--- src/rtl/seven_seg_scanner.sv ---
// Four-digit multiplexed seven-segment driver paced by rising edges of a slow scan square wave.
// Define SEG_SCAN_LZB_EN to blank leading zero digits (digit 0 is always lit).
module seven_seg_scanner #(
   parameter bit ACTIVE_LOW = 1'b1
) (
   input  logic        clk,
   input  logic        reset,
   input  logic        scanClk,
   input  logic        enable,
   input  logic [15:0] value,
   input  logic [3:0]  dp,
   output logic [3:0]  an,
   output logic [6:0]  seg,
   output logic        dpOut,
   output logic [1:0]  digitIdx
);

   localparam logic [3:0] AN_MASK  = ACTIVE_LOW ? 4'hF  : 4'h0;
   localparam logic [6:0] SEG_MASK = ACTIVE_LOW ? 7'h7F : 7'h00;
   localparam logic       DP_MASK  = ACTIVE_LOW;

   logic        r_scanPrev;
   logic [1:0]  r_idx;
   logic [15:0] r_snap;
   logic [3:0]  r_snapDp;
   logic [3:0]  r_an;
   logic [6:0]  r_seg;
   logic        r_dp;

   logic        w_tick;
   logic        w_advance;
   logic [1:0]  w_nextIdx;
   logic [15:0] w_nextSnap;
   logic [3:0]  w_nextSnapDp;
   logic [3:0]  w_digit;
   logic        w_lzBlank;
   logic [3:0]  w_anNext;
   logic [6:0]  w_segNext;
   logic        w_dpNext;

   function automatic logic [6:0] hexDecode(input logic [3:0] n);
      case (n)
         4'h0: hexDecode = 7'b0111111;
         4'h1: hexDecode = 7'b0000110;
         4'h2: hexDecode = 7'b1011011;
         4'h3: hexDecode = 7'b1001111;
         4'h4: hexDecode = 7'b1100110;
         4'h5: hexDecode = 7'b1101101;
         4'h6: hexDecode = 7'b1111101;
         4'h7: hexDecode = 7'b0000111;
         4'h8: hexDecode = 7'b1111111;
         4'h9: hexDecode = 7'b1101111;
         4'hA: hexDecode = 7'b1110111;
         4'hB: hexDecode = 7'b1111100;
         4'hC: hexDecode = 7'b0111001;
         4'hD: hexDecode = 7'b1011110;
         4'hE: hexDecode = 7'b1111001;
         default: hexDecode = 7'b1110001;
      endcase
   endfunction

   assign w_tick       = scanClk & ~r_scanPrev;
   assign w_advance    = w_tick & enable;
   assign w_nextIdx    = r_idx + 2'd1;
   // The wrap from digit 3 to digit 0 is the only point a new snapshot is taken.
   assign w_nextSnap   = (r_idx == 2'd3) ? value : r_snap;
   assign w_nextSnapDp = (r_idx == 2'd3) ? dp    : r_snapDp;

   always_comb begin
      w_digit = w_nextSnap[3:0];
      case (w_nextIdx)
         2'd1:    w_digit = w_nextSnap[7:4];
         2'd2:    w_digit = w_nextSnap[11:8];
         2'd3:    w_digit = w_nextSnap[15:12];
         default: w_digit = w_nextSnap[3:0];
      endcase
   end

`ifdef SEG_SCAN_LZB_EN
   always_comb begin
      w_lzBlank = 1'b0;
      case (w_nextIdx)
         2'd3:    w_lzBlank = (w_nextSnap[15:12] == 4'h0);
         2'd2:    w_lzBlank = (w_nextSnap[15:8]  == 8'h00);
         2'd1:    w_lzBlank = (w_nextSnap[15:4]  == 12'h000);
         default: w_lzBlank = 1'b0;
      endcase
   end
`else
   assign w_lzBlank = 1'b0;
`endif

   // Build the next digit in active-high form, then apply the polarity mask once.
   assign w_anNext  = (w_lzBlank ? 4'h0  : (4'b0001 << w_nextIdx)) ^ AN_MASK;
   assign w_segNext = (w_lzBlank ? 7'h00 : hexDecode(w_digit))     ^ SEG_MASK;
   assign w_dpNext  = (w_lzBlank ? 1'b0  : w_nextSnapDp[w_nextIdx]) ^ DP_MASK;

   always_ff @(posedge clk) begin
      if (reset) begin
         r_scanPrev <= 1'b0;
         r_idx      <= 2'd3;
         r_snap     <= 16'h0000;
         r_snapDp   <= 4'h0;
         r_an       <= AN_MASK;
         r_seg      <= SEG_MASK;
         r_dp       <= DP_MASK;
      end else begin
         r_scanPrev <= scanClk;
         if (!enable) begin
            r_an  <= AN_MASK;
            r_seg <= SEG_MASK;
            r_dp  <= DP_MASK;
         end else if (w_advance) begin
            r_idx    <= w_nextIdx;
            r_snap   <= w_nextSnap;
            r_snapDp <= w_nextSnapDp;
            r_an     <= w_anNext;
            r_seg    <= w_segNext;
            r_dp     <= w_dpNext;
         end
      end
   end

   assign an       = r_an;
   assign seg      = r_seg;
   assign dpOut    = r_dp;
   assign digitIdx = r_idx;

endmodule

--- config.mk ---
export PLATFORM = asap7
export DESIGN_NAME = seven_seg_scanner
export DESIGN_NICKNAME = d
export VERILOG_FILES = /design/src/rtl/seven_seg_scanner.sv
export SDC_FILE = /design/constraint.sdc
export NUM_CORES = 1
export LEC_CHECK = 0
export ABC_AREA = 1
export BUFFER_PORTS_ARGS = -buffer_cell BUFx2_ASAP7_75t_R
export CORE_MARGIN = 2
export CORE_UTILIZATION = 59
export CORNER = BC
export DETAILED_ROUTE_END_ITERATION = 10
export PLACE_DENSITY = 0.92
export SLEW_MARGIN = 20
export SYNTH_ARGS = -nofsm -noshare
export SYNTH_HDL_FRONTEND = slang
export SYNTH_SLANG_ARGS = --single-unit
--- constraint.sdc ---
# times in ps, capacitances in fF
create_clock -name clk -period 283 [get_ports clk]
set_input_delay 42.45 -clock clk [delete_from_list [all_inputs] [get_ports clk]]
set_output_delay 42.45 -clock clk [all_outputs]
set_load 5 [all_outputs]
; Word level (Yosys, flattened, before mapping)
; Memory sizes are Yosys's and may differ from the RTL's.
; Cells that the tools add are included.
[word_totals]
inputBits = 24
reg_bits = 35
rom_bits = 112
memories = 1
output_inout_bits = 14
word_cells = 29
[mem_list]
columns = name, depth, word_bits, rd, rd_ports_with_merged_regs, write_ports, line_no
row1 = (name not given), 16, 7, 1, 0, 0, 42  ; case (n)
[op_classes]
n_bitwise = 7
n_lt_le_gt_ge = 1
n_shift = 1
addsub = 1
muxes = 5
n_eq_ne = 4
reduce_logical = 2
[op_table]
columns = op, n
row1 = $mux 16, 1
row2 = $pmux 4 s3, 1
row3 = $not 7->7, 1
row4 = $eq 2x2->1 const B, 3
row5 = $mux 4, 1
row6 = $not 4->4, 1
row7 = $shl 1x2->4 const A, 1
row8 = $lt 2x3->1 const B, 1
row9 = $not 1->1, 3
row10 = $add 2x1->2 const B, 1
row11 = $and 1x1->1, 2
row12 = $bmux 1 s2, 1
row13 = $eq 2x1->1 const B, 1
row14 = $reduce_and 2->1, 1
row15 = $reduce_or 2->1, 1
row16 = $mux 1, 1

; Depth between registers and ports, before layout
; Gate-level depths: netlist of the first run.
[logic_depth]
word_depth = 5
depth_mapped = 11
ltp_nobuf = 10

; Least setup slack after synthesis of the first run
; No wires, ideal clock.
[synth_path]
kind = reg2reg
startpoint = reg r_idx[0], in the netlist digitIdx[0]
endpoint = reg r_seg[3], in the netlist seg[3]
period_less_slack_ps = 206.0
path_slack_ps = 77.0
t_required_ps = 267.9
setup_time_ps = 15.1
arrival_time_ps = 190.9
path_stages_with_launch = 11
path_buffers = 1
path_cell_list = DFFHQNx1 > BUFx6f > INVx2 > NAND2x1 > NOR2x1 > NOR2x1 > NAND2x1 > OAI21x1 > INVx1 > NOR2x1 > OAI21x1
[synth_between]
elab_chain_len = 5
word_cells_on_any_way = 9
classes_between = add/sub: 1 / eq/ne: 4 / mux: 2 / bitwise: 1 / memory: 1
[synth_rtl]
columns = item, line_no
row1 = "start, declared", 23  ; logic [1:0] r_idx;
row2 = "start signal, assigned", 114  ; r_idx <= w_nextIdx;
row3 = $add 2x1->2 or $eq 2x2->1 (tied branches), "64, 66"
row4 = $eq 2x2->1 (tied with other cells), 71  ; case (w_nextIdx)
row5 = $pmux 4 s3 *, 71
row6 = $mem_v2 16x7 *, --
row7 = $not 7->7 (no source line) *, --
row8 = "end signal, assigned", 118  ; r_seg <= w_segNext;
row9 = "end, declared", 27  ; logic [6:0] r_seg;
; Mark *: on every way between the ends. The rest lies on a longest branch, timed or not.
; A chain may end at the register's enable or synchronous reset.

; Final worst setup path of the first run
[layout_path]
startpoint = reg r_idx[0], in the netlist digitIdx[0]
endpoint = reg r_seg[1], in the netlist seg[1]
; Same word-level chain as after synthesis.

==> summary.md, run 1 <==
| Metric | Value |
|---|---|
| Total grt overflow | 0 |
| Dpl cells | 285 |
| Mapped Cells | 209 |
| Post-CTS Setup Repair Bufs | 0 |
| Seq/Total Area, Yosys | 34.88% |
| Max Transition Viols Final | 0 |
| Post-synthesis compound-gate area fraction | 31.34% |
| Max Root-Sink Buffers | 2 |
| Setup CP Type | reg2reg |
| Minimum clock period | 227.8 ps |
| Std-Cell Rows | 23 |
| CP Data Required Time | just over 300 ps |
| CTS resizes | 0 |
| Hold-fix buffers, CTS | 0 |
| First-pass GRT wire length | 772 um |
| Vias in the first global route | ~1700 |
| Max IR drop VDD | 3.965 mV |
| Syn avg cell area | 0.1200 um2 |
| Simple-gate area share of the yosys netlist | 23.72% |
| Starting Density | 62.84% |
| Largest net degree at the start of global routing | 25 |
| Status | completed |
| Via/cell ratio | 5.959 |
| Antenna Diode Count | 0 |
| CTS tree | done |
| CTS sink count | 30 |
| Final hold vios | 0 |
| Post-Layout Cell Count | 291 |
| Setup total negative slack | 0 ps |
| Final wirelength | 456 um |
| Synth top area share | 34.88% |
| H-tree depth | 2 |
| Maximum clock rate | 4389 MHz |
| # DRC | 0 |
| Commonest cells post-synth | DFFHQNx1, INVx1, NAND2x1, OA21x2, NOR2x1 |
| RSZ-0062 raised after global routing | no |
| Total track usage | 5.399% |
| Register-to-Register Path Depth | 10 |
| Initial DRC Count | 48 |
| Die Ht | 10.52 um |
| Port Buffer Count | 37 |
| CP Cell Sequence | NOR2x2, INVx4, NOR2x1, AOI21x1, INVx3, NOR2x1, INVx1, AOI21x1, OAI21x1, NAND2x1 |
| Ys flop type | DFFHQNx1 |
| Routed len/inst | 1.567 um |
| Synthesized Nets | approximately 230 |
| Final core utilization | between 70 and 80% |
| Cell leakage power | 17.71 nW |
| Die area | around 110 um2 |
| Routability cong. | 0.4949 |
| DRT antenna net count | 0 |
| Netlist cell types | 25 |
| Post-synthesis xor/xnor area fraction | 0% |
| Cell taking the most area after synthesis | DFFHQNx1 |
| Final setup skew | 3.017 ps |
| Synth warn | 1 |
| Number of synthesized register bits | 30 |
| Detailed-route via count | 1734 |
| FF-to-FF setup slack | 55 ps |
| Adder-cell share of the synthesized area | 0% |
| CORE AREA | ~40 um2 |
| Final nets | 270 |
| Setup crit start kind | flip-flop |
| # Max-Cap Violations | 0 |
| Tcrit/Tclk final | 80.51% |
| Worst-Skew Late Latency | 37 ps |
| # setup viols final | 0 |
| Largest family of logic cells by synthesized area | compound AO/OA/AOI/OAI gates |
| Crit Path Max Fanout | 7 |
| Slew HR | 74.02% |
| I/O pin count | 38 |
| Synth area leaders | DFFHQNx1, OA21x2, NAND2x1, OAI21x1, NOR2x1 |
| WHS Path Cells | 2 |
| Reg clk slew, reported paths | 21 ps |
| Setup WS pre-CTS | 55.88 ps |
| P&R area growth vs syn | 15.46% |
| Root buffer cell | BUFx2 |
| Worst-margin pin slew | slightly above 80 ps |
| HPWL Detailed | 376.6 um |
| Die width | roughly 11 um |
| Fillers | slightly above 200 |
| Crit path DAT | 256 ps |
| Power density cells | between 10000 and 15000 mW/mm2 |
| Critical Path Sink Type | flip-flop |
| Share of cells above drive strength 1 | 36.33% |
| Worst hold-check path type | in2reg |
| Async S/R FF share, synth | 0% |
| Drt pass-1 iters | 4 |
| Final worst slack | 55.17 ps |
| Critical Path Slowest Stage Cell | DFFHQNx1 |
| Post-Syn Area | 25.08 um2 |
| CTS Buf Count | 5 |
| Crit path largest cell delay | ~67 ps |
-- layout make-up --
class                   count  area, um2  share of cell area [%]
clock buffers               6     0.4811                   1.662
multi-input cells         134      13.81                   47.68
well taps                  46      1.341                   4.632
inverters                  36      1.706                   5.891
repair buffers             39      2.872                   9.919
flip-flops and latches     30      8.748                   30.21
-- per-stage QoR --
step / cell area (um2) / hold slack, ps / power [mW]
2_1_floorplan: 25.08 / 34.04 / 0.2796
3_3_place_gp: 28.47 / 35.03 / 0.2960
3_5_place_dp: 28.47 / 35.55 / 0.2971
4_1_cts: 28.96 / 17.81 / 0.3762
5_1_grt: 28.96 / 16.30 / 0.3855
6_report: 28.96 / 17.97 / 0.3750
-- cells by family (layout without fill, tap and decap cells) --
group                  after synthesis  count (layout)
and+or+nand+nor                     62              62
buffers and inverters               45              81
DFF                                 30              30
AOI/OAI and AO/OA                   72              72
-- power by group --
part,switching (mW),internal (mW)
Sequential,0.00804,0.172
Combinational,0.0687,0.0422
Clock,0.0521,0.0323
-- sequential cells by signal (all words and copies together) (netlist names) --
| register | count |
|---|---|
| r_scanPrev | 1 |
| digitIdx | 2 |
| seg | 7 |
| r_snap | 12 |
| r_snapDp | 3 |
| an | 4 |
| dpOut | 1 |
-- layout by cell type, fill, tap and decap left out, drive strengths merged, types with 4 or more instances in the layout --
cell type / n
INV: 36
NAND3: 4
NAND2: 26
OAI21: 17
AOI21: 9
NOR2: 24
BUF: 45
AO21: 11
OA21: 25
OA211: 6
DFFHQN: 30
-- worst max-delay path, delay by kind of cell, from the launching register on --
family	cells	cell delay, ps
DFF	1	67
and+or+nand+nor	4	66
buffers and inverters	3	35
AOI/OAI and AO/OA	3	49
-- layer usage --
metal  global-route usage (%)  wire length, um
M2                      10.45              169
M3                      10.83              215
M4                      3.099               50
M5                      1.950               20
M6                          0                0
M7                          0                0
-- worst paths after layout --
kind / from / endpoint
max: digitIdx[0] / seg[1]
min: scanClk / r_scanPrev
max reg2reg: digitIdx[0] / seg[1]
min reg2reg: dpOut / dpOut
(Power assumes the default switching activity.)
==> run 2, diff against run 1 <==
--- a/config.mk
+++ b/config.mk
@@ -5,13 +5,13 @@
 export SDC_FILE = /design/constraint.sdc
 export NUM_CORES = 1
 export LEC_CHECK = 0
-export ABC_AREA = 1
+export ABC_AREA = 0
 export BUFFER_PORTS_ARGS = -buffer_cell BUFx2_ASAP7_75t_R
 export CORE_MARGIN = 2
-export CORE_UTILIZATION = 59
+export CORE_UTILIZATION = 49
 export CORNER = BC
 export DETAILED_ROUTE_END_ITERATION = 10
-export PLACE_DENSITY = 0.92
+export PLACE_DENSITY = 0.84
 export SLEW_MARGIN = 20
 export SYNTH_ARGS = -nofsm -noshare
 export SYNTH_HDL_FRONTEND = slang
==> constraint.sdc (replaced) <==
# times in ps, capacitances in fF
create_clock -name clk -period 200 [get_ports clk]
set_input_delay 30 -clock clk [delete_from_list [all_inputs] [get_ports clk]]
set_output_delay 30 -clock clk [all_outputs]
set_load 5 [all_outputs]
==> run 2 against run 1 <==
Cell area fell by 1.3%. Total power rose by 60%. Sequential power increased by 41%. Clock power rose by 95%. Critical endpoint is now seg[0]. Largest power group unchanged.
==> summary.md, run 2 <==
| Metric | Value |
|---|---|
| Most frequent cells in the layout | BUFx2, DFFHQNx1, NAND2x1 |
| Syn avg cell area | 0.1306 um2 (+8.8%) |
| Max FFs per register | 12 (unchanged) |
| Synthesized Nets | 200 (-14%) |
| Hold wc startpoint | reset |
| Tcrit/Tclk final | 99.15% (+19 points) |
| Cell leakage power | 18.84 nW (+6.4%) |
| Ys flop type | DFFHQNx1 |
| Drt pass-1 iters | 4 (unchanged) |
| Die width | 10.85 um (+3.1%) |
| Die Ht | 10.85 um (+3.1%) |
| P&R area growth vs syn | 24.43% |
| Register-to-Register Path Depth | 8 (-2) |
| Maximum clock rate | 5043 MHz (+15%) |
| Hold-fix buffers, CTS | 0 (unchanged) |
| H-tree depth | 2 (unchanged) |
| Number of synthesized register bits | 30 (unchanged) |
| I/O pin count | 38 (unchanged) |
| Post-Syn Area | 22.98 um2 (-8.4%) |
| Reg clk slew, reported paths | 22 ps (about the same) |
| # setup viols final | 0 (unchanged) |
| Vias in the first global route | 1564 (-9.1%) |
| Commonest cells post-synth | DFFHQNx1, NAND2x1, OA211x2 |
| Initial DRC Count | 23 (-52%) |
| Reg with most FFs | r_snap |
| Cell taking the most area after synthesis | DFFHQNx1 |
| Seq/Total Area, Yosys | 38.07% (+3.2 points) |
| Minimum clock period | 198.3 ps (-29.52 ps) |
| CTS Buf Count | 5 (unchanged) |
| Top-count cell post-synth | DFFHQNx1 |
| Final nets | 247 (-8.5%) |
| Status | completed |
| Final wirelength | 435 um (-4.6%) |
| HPWL Detailed | 338.8 um (-10%) |
| Synth top area share | 38.07% (+3.2 points) |
| CP Data Required Time | 229 ps (-82 ps) |
| Max Root-Sink Buffers | 2 (unchanged) |
| Antenna Diode Count | 0 (unchanged) |
| Synth area leaders | DFFHQNx1, NAND2x1, OA211x2, AO221x1, AND2x2 |
| RR Endpoint | seg[0] |
| WHS | 6.334 ps (-11.64 ps) |
| Setup WS pre-CTS | -4.081 ps (-59.96 ps) |
| Setup CP Type | reg2reg |
| # Max-Cap Violations | 0 (unchanged) |
| WHS Path Cells | 2 (unchanged) |
| Starting Density | 52.53% (-10 points) |
| Worst hold-check path type | in2reg |
| CTS sink count | 30 (unchanged) |
| Most common cell after layout, fill and taps aside | BUFx2 |
| Largest net degree at the start of global routing | 33 (+32%) |
| Pwr Total | 0.5982 mW (+60%) |
| First-pass GRT wire length | 708 um (-8.3%) |
| Post-route design area | 28.59 um2 (-1.3%) |
| Std-Cell Rows | 24 (+4.3%) |
| Crit path DAT | 227 ps (-29 ps) |
| DP Area | 27.26 um2 (-4.2%) |
| Synth warn | 1 (unchanged) |
| Detailed-route via count | 1685 (-2.8%) |
| RSZ-0062 raised after global routing | yes |
| Final setup skew | 3.103 ps (+0.08547 ps) |
| CORE AREA | 43.74 um2 (+9.6%) |
| # DRC | 0 (unchanged) |
| DRT antenna net count | 0 (unchanged) |
| Root buffer cell | BUFx2 |
| Share of cells above drive strength 1 | 49.55% (+13 points) |
| Max Transition Viols Final | 0 (unchanged) |
| Setup crit start kind | flip-flop |
| FF-to-FF setup slack | 2 ps (-53 ps) |
| Total track usage | 4.474% (-0.92 points) |
| CTS tree | done |
| Worst-margin pin slew | 56.08 ps (-27.05 ps) |
| Total grt overflow | 0 (unchanged) |
| Final hold vios | 0 (unchanged) |
| Routability cong. | 0.5046 (+2.0%) |
| Async S/R FF share, synth | 0% (unchanged) |
| Worst-Skew Late Latency | 37 ps (about the same) |
| Reg2reg start | digitIdx[1] |
| Power density cells | 20920 mW/mm2 (+62%) |
| Port Buffer Count | 37 (unchanged) |
| Routed len/inst | 1.599 um (+2.1%) |
| Mapped Cells | 176 (-16%) |
| Max IR drop VDD | 3.737 mV (-5.7%) |
| Die area | 117.7 um2 (+6.3%) |
| Critical Path Sink Type | flip-flop |
| Via/cell ratio | 6.195 (+4.0%) |
| Worst Hold End | digitIdx[1] |
| Final worst slack | 1.691 ps (-53.48 ps) |
| Crit Path Max Fanout | 8 (+1) |
| Slew HR | 82.47% (+8.5 points) |
| Netlist cell types | 27 (+8.0%) |
run 2: worst max-delay path by stage:
stage | start | end | slack, ps | depth (start not counted)
2_1_floorplan | digitIdx[0] | seg[0] | -4 | 8
3_3_place_gp | digitIdx[1] | seg[5] | -2 | 8
3_5_place_dp | digitIdx[1] | seg[5] | -4 | 8
4_1_cts | digitIdx[1] | seg[0] | 1 | 8
5_1_grt | digitIdx[1] | seg[0] | -4 | 9
6_report | digitIdx[1] | seg[0] | 2 | 8
run 2: per-stage QoR:
step	cells	TNS [ps]	util, %
global placement	261	-4.590	62.33
finish	272	0	65.37
CTS	270	0	64.37
global route	272	-11.17	65.37
detailed placement	261	-8.117	62.33
floorplan	176	-4.369	-
run 2: timing repair:
action | CTS | global route
cloned | 1 | 0
endpoints found under the setup margin | 2 | 4
pin swaps | 1 | 11
resized for setup | 1 | 7
setup buffers | 0 | 2
run 2: kinds of logic after synthesis:
kind of cell | Yosys count | synth area share (%)
simple gates | 63 | 25.25
compound gates | 52 | 26.33
buf+inv | 29 | 8.883
flops | 30 | 38.07
xor+xnor | 2 | 1.459
run 2: report_power, final:
part           switching [mW]  internal [mW]
Combinational          0.0863         0.0943
Sequential            0.00923          0.244
Clock                  0.0791         0.0855
Total                   0.175          0.424
run 2: layout make-up:
class                      instances  area, um2
tap                               48      1.400
sequential                        30      8.748
inverter                          17     0.8456
timing repair buffer              51      4.272
multi-input combinational        118      12.54
clock buffer                       8     0.7873
fill                             245      15.15
run 2: routing by layer:
metal / wire (um) / GRT usage (%)
M4: 44 / 2.590
M7: 0 / 0
M3: 188 / 7.841
M6: 0 / 0
M5: 22 / 2.148
M2: 179 / 9.450
run 2: worst max-delay path, stage by stage (launching register included):
cell and delay [ps]:
DFFHQNx1 41, BUFx6f 17, INVx6 7, AND2x4 14
OR3x2 30, NAND2x2 16, AND4x1 26, AO221x1 16
AO221x2 20
==> run 3, diff against run 2 <==
--- a/config.mk
+++ b/config.mk
@@ -8,10 +8,12 @@
 export ABC_AREA = 0
 export BUFFER_PORTS_ARGS = -buffer_cell BUFx2_ASAP7_75t_R
 export CORE_MARGIN = 2
-export CORE_UTILIZATION = 49
+export CORE_UTILIZATION = 51
 export CORNER = BC
+export CTS_BUF_LIST = BUFx4_ASAP7_75t_R BUFx8_ASAP7_75t_R
 export DETAILED_ROUTE_END_ITERATION = 10
-export PLACE_DENSITY = 0.84
+export PLACE_DENSITY = 0.86
+export RECOVER_POWER = 100
 export SLEW_MARGIN = 20
 export SYNTH_ARGS = -nofsm -noshare
 export SYNTH_HDL_FRONTEND = slang
==> run 3 against run 2 <==
Non-clock buffer count increased by 6. Clock skew decreased by 0.38 ps. Setup slack got worse by 1.4 ps. Flip-flop and latch count unchanged. Count of clock-buffer cells in the layout decreased by 2. Die area decreased by 2.5%. Sequential power about the same. Wire length decreased by 0.92%. Critical path type unchanged.
==> summary.md, run 3 (synthesis gave the netlist of run 2 again) <==
| Metric | Value |
|---|---|
| Final wirelength | 431 um (-0.92%) |
| Worst path most repeated cell | BUFx6f |
| CP Cell Sequence | BUFx6f, INVx6, BUFx6f, NOR2x1, OR3x1, NAND2x2, XNOR2x1, AO221x1, AO221x2 |
| Detailed-route via count | 1707 (+1.3%) |
| Slew HR | 82.28% (-0.20 points) |
| RSZ-0062 raised after global routing | yes |
| Reg clk slew, reported paths | 16 ps (-6 ps) |
| H-tree depth | 2 (unchanged) |
| Crit Path Max Fanout | 8 (unchanged) |
| Tcrit/Tclk final | 99.88% (+0.72 points) |
| Most frequent cells in the layout | BUFx2, DFFHQNx1, NAND2x1 |
| Drt pass-1 iters | 4 (unchanged) |
| Port Buffer Count | 37 (unchanged) |
| First-pass GRT wire length | 703 um (-0.71%) |
| Routability cong. | 0.5053 (+0.14%) |
| Dpl cells | 262 (+0.38%) |
| Reg with most FFs | r_snap |
| Power density cells | 21030 mW/mm2 (+0.53%) |
| Die area | 114.7 um2 (-2.5%) |
| Largest net degree at the start of global routing | 20 (-39%) |
| Worst-Skew Late Latency | 40 ps (+4 ps) |
| Post-Layout Cell Count | 277 (+1.8%) |
| Worst hold-check path type | in2reg |
| WHS | 3.181 ps (-3.153 ps) |
| P&R area growth vs syn | 26.65% |
| Worst-margin pin slew | 56.71 ps (+0.6277 ps) |
| CORE AREA | 43.04 um2 (-1.6%) |
| Max Transition Viols Final | 0 (unchanged) |
| Setup CP Type | reg2reg |
| Minimum clock period | 199.8 ps (+1.447 ps) |
| Total grt overflow | 0 (unchanged) |
| Max IR drop VDD | 4.976 mV (+33%) |
| Critical Path Slowest Stage Cell | DFFHQNx1 |
| Cell leakage power | 19.55 nW (+3.8%) |
| # Max-Cap Violations | 0 (unchanged) |
| Max FFs per register | 12 (unchanged) |
| HPWL Detailed | 342.3 um (+1.0%) |
| CP Data Required Time | 232 ps (+3 ps) |
| Via/cell ratio | 6.162 (-0.52%) |
| Crit path DAT | 232 ps (+5 ps) |
| Total track usage | 4.776% (+0.30 points) |
| Critical Path Sink Type | flip-flop |
| Die Ht | 10.71 um (-1.2%) |
| CTS sink count | 30 (unchanged) |
| Share of cells above drive strength 1 | 51.09% (+1.5 points) |
| Routed len/inst | 1.556 um (-2.7%) |
| Crit path largest cell delay | 38 ps (-3 ps) |
| Final worst slack | 0.2441 ps (-1.447 ps) |
| Initial DRC Count | 21 (-8.7%) |
| Hold-fix buffers, CTS | 0 (unchanged) |
| Setup crit start kind | flip-flop |
| Final setup skew | 2.721 ps (-0.3820 ps) |
| Final core utilization | 67.62% (+2.2 points) |
| # DRC | 0 (unchanged) |
| Status | completed |
| Die width | 10.71 um (-1.2%) |
| Std-Cell Rows | 24 (unchanged) |
| Final hold vios | 0 (unchanged) |
| Root buffer cell | BUFx4 |
| CTS Buf Count | 5 (unchanged) |
| Maximum clock rate | 5006 MHz (-0.72%) |
| Vias in the first global route | 1593 (+1.9%) |
| I/O pin count | 38 (unchanged) |
| # setup viols final | 0 (unchanged) |
| Max Root-Sink Buffers | 2 (unchanged) |
| Antenna Diode Count | 0 (unchanged) |
| CTS tree | done |
| DRT antenna net count | 0 (unchanged) |
| Fillers | 239 (-2.4%) |
| Most common cell after layout, fill and taps aside | BUFx2 |
| Final nets | 252 (+2.0%) |
| Setup WS pre-CTS | -4.177 ps (-0.09631 ps) |
| Starting Density | 53.39% (+0.85 points) |
run 3: area by class of cell:
| type | count | area (um2) | share of cell area (%) |
|---|---|---|---|
| clock buffer | 6 | 0.6853 | 2.355 |
| tap | 48 | 1.400 | 4.810 |
| timing repair buffer | 57 | 4.826 | 16.58 |
| inverter | 17 | 0.8456 | 2.906 |
| sequential | 30 | 8.748 | 30.06 |
| clock inverter | 2 | 0.1458 | 0.5010 |
| multi-input combinational | 117 | 12.45 | 42.79 |
run 3: stage by stage:
stage | TNS (ps) | cell area, um2 | power [mW]
after floorplan | -4.369 | 23.04 | 0.4028
after global placement | -3.077 | 27.24 | 0.4318
after detailed placement | -11.39 | 27.24 | 0.4328
after CTS | 0 | 28.66 | 0.6082
after global routing | -25.05 | 29.10 | 0.6291
final | 0 | 29.10 | 0.6121
run 3: critical path: cells and delay by family (launching register included):
| kind | cells | cell delay [ps] |
|---|---|---|
| AND/OR/NAND/NOR | 3 | 55 |
| buffers and inverters | 3 | 39 |
| flip-flops | 1 | 38 |
| AO/OA/AOI/OAI | 2 | 38 |
| XOR/XNOR | 1 | 18 |
run 3: final timing paths:
| path | start | to | slack [ps] | cells after the start |
|---|---|---|---|---|
| worst min register to register | dpOut | dpOut | 48 | 2 |
| worst min-delay path | reset | digitIdx[1] | 3 | 2 |
| worst max-delay path | digitIdx[1] | seg[0] | 0.2 | 9 |
| worst max register to register | digitIdx[1] | seg[0] | 0.2 | 9 |
run 3: power by group:
group / total (mW) / internal [mW] / switching (mW)
clock: 0.170 / 0.0867 / 0.0837
combinational: 0.187 / 0.100 / 0.0870
sequential: 0.254 / 0.245 / 0.00929
run 3: timing repair:
item | CTS | global route
endpoints found under the setup margin | 2 | 7
hold endpoints to repair | 0 | 0
resized for setup | 3 | 6
pin swaps | 6 | 14
setup buffers | 5 | 2
run 3: routing by layer:
layer  routed length [um]  track usage, %  up-vias
M1                      -               -      714
M2                    168           9.751      884
M3                    190           8.458       89
M4                     52           3.367       20
M5                     20           1.954        0
M6                      0               0        0
M7                      0               0        -
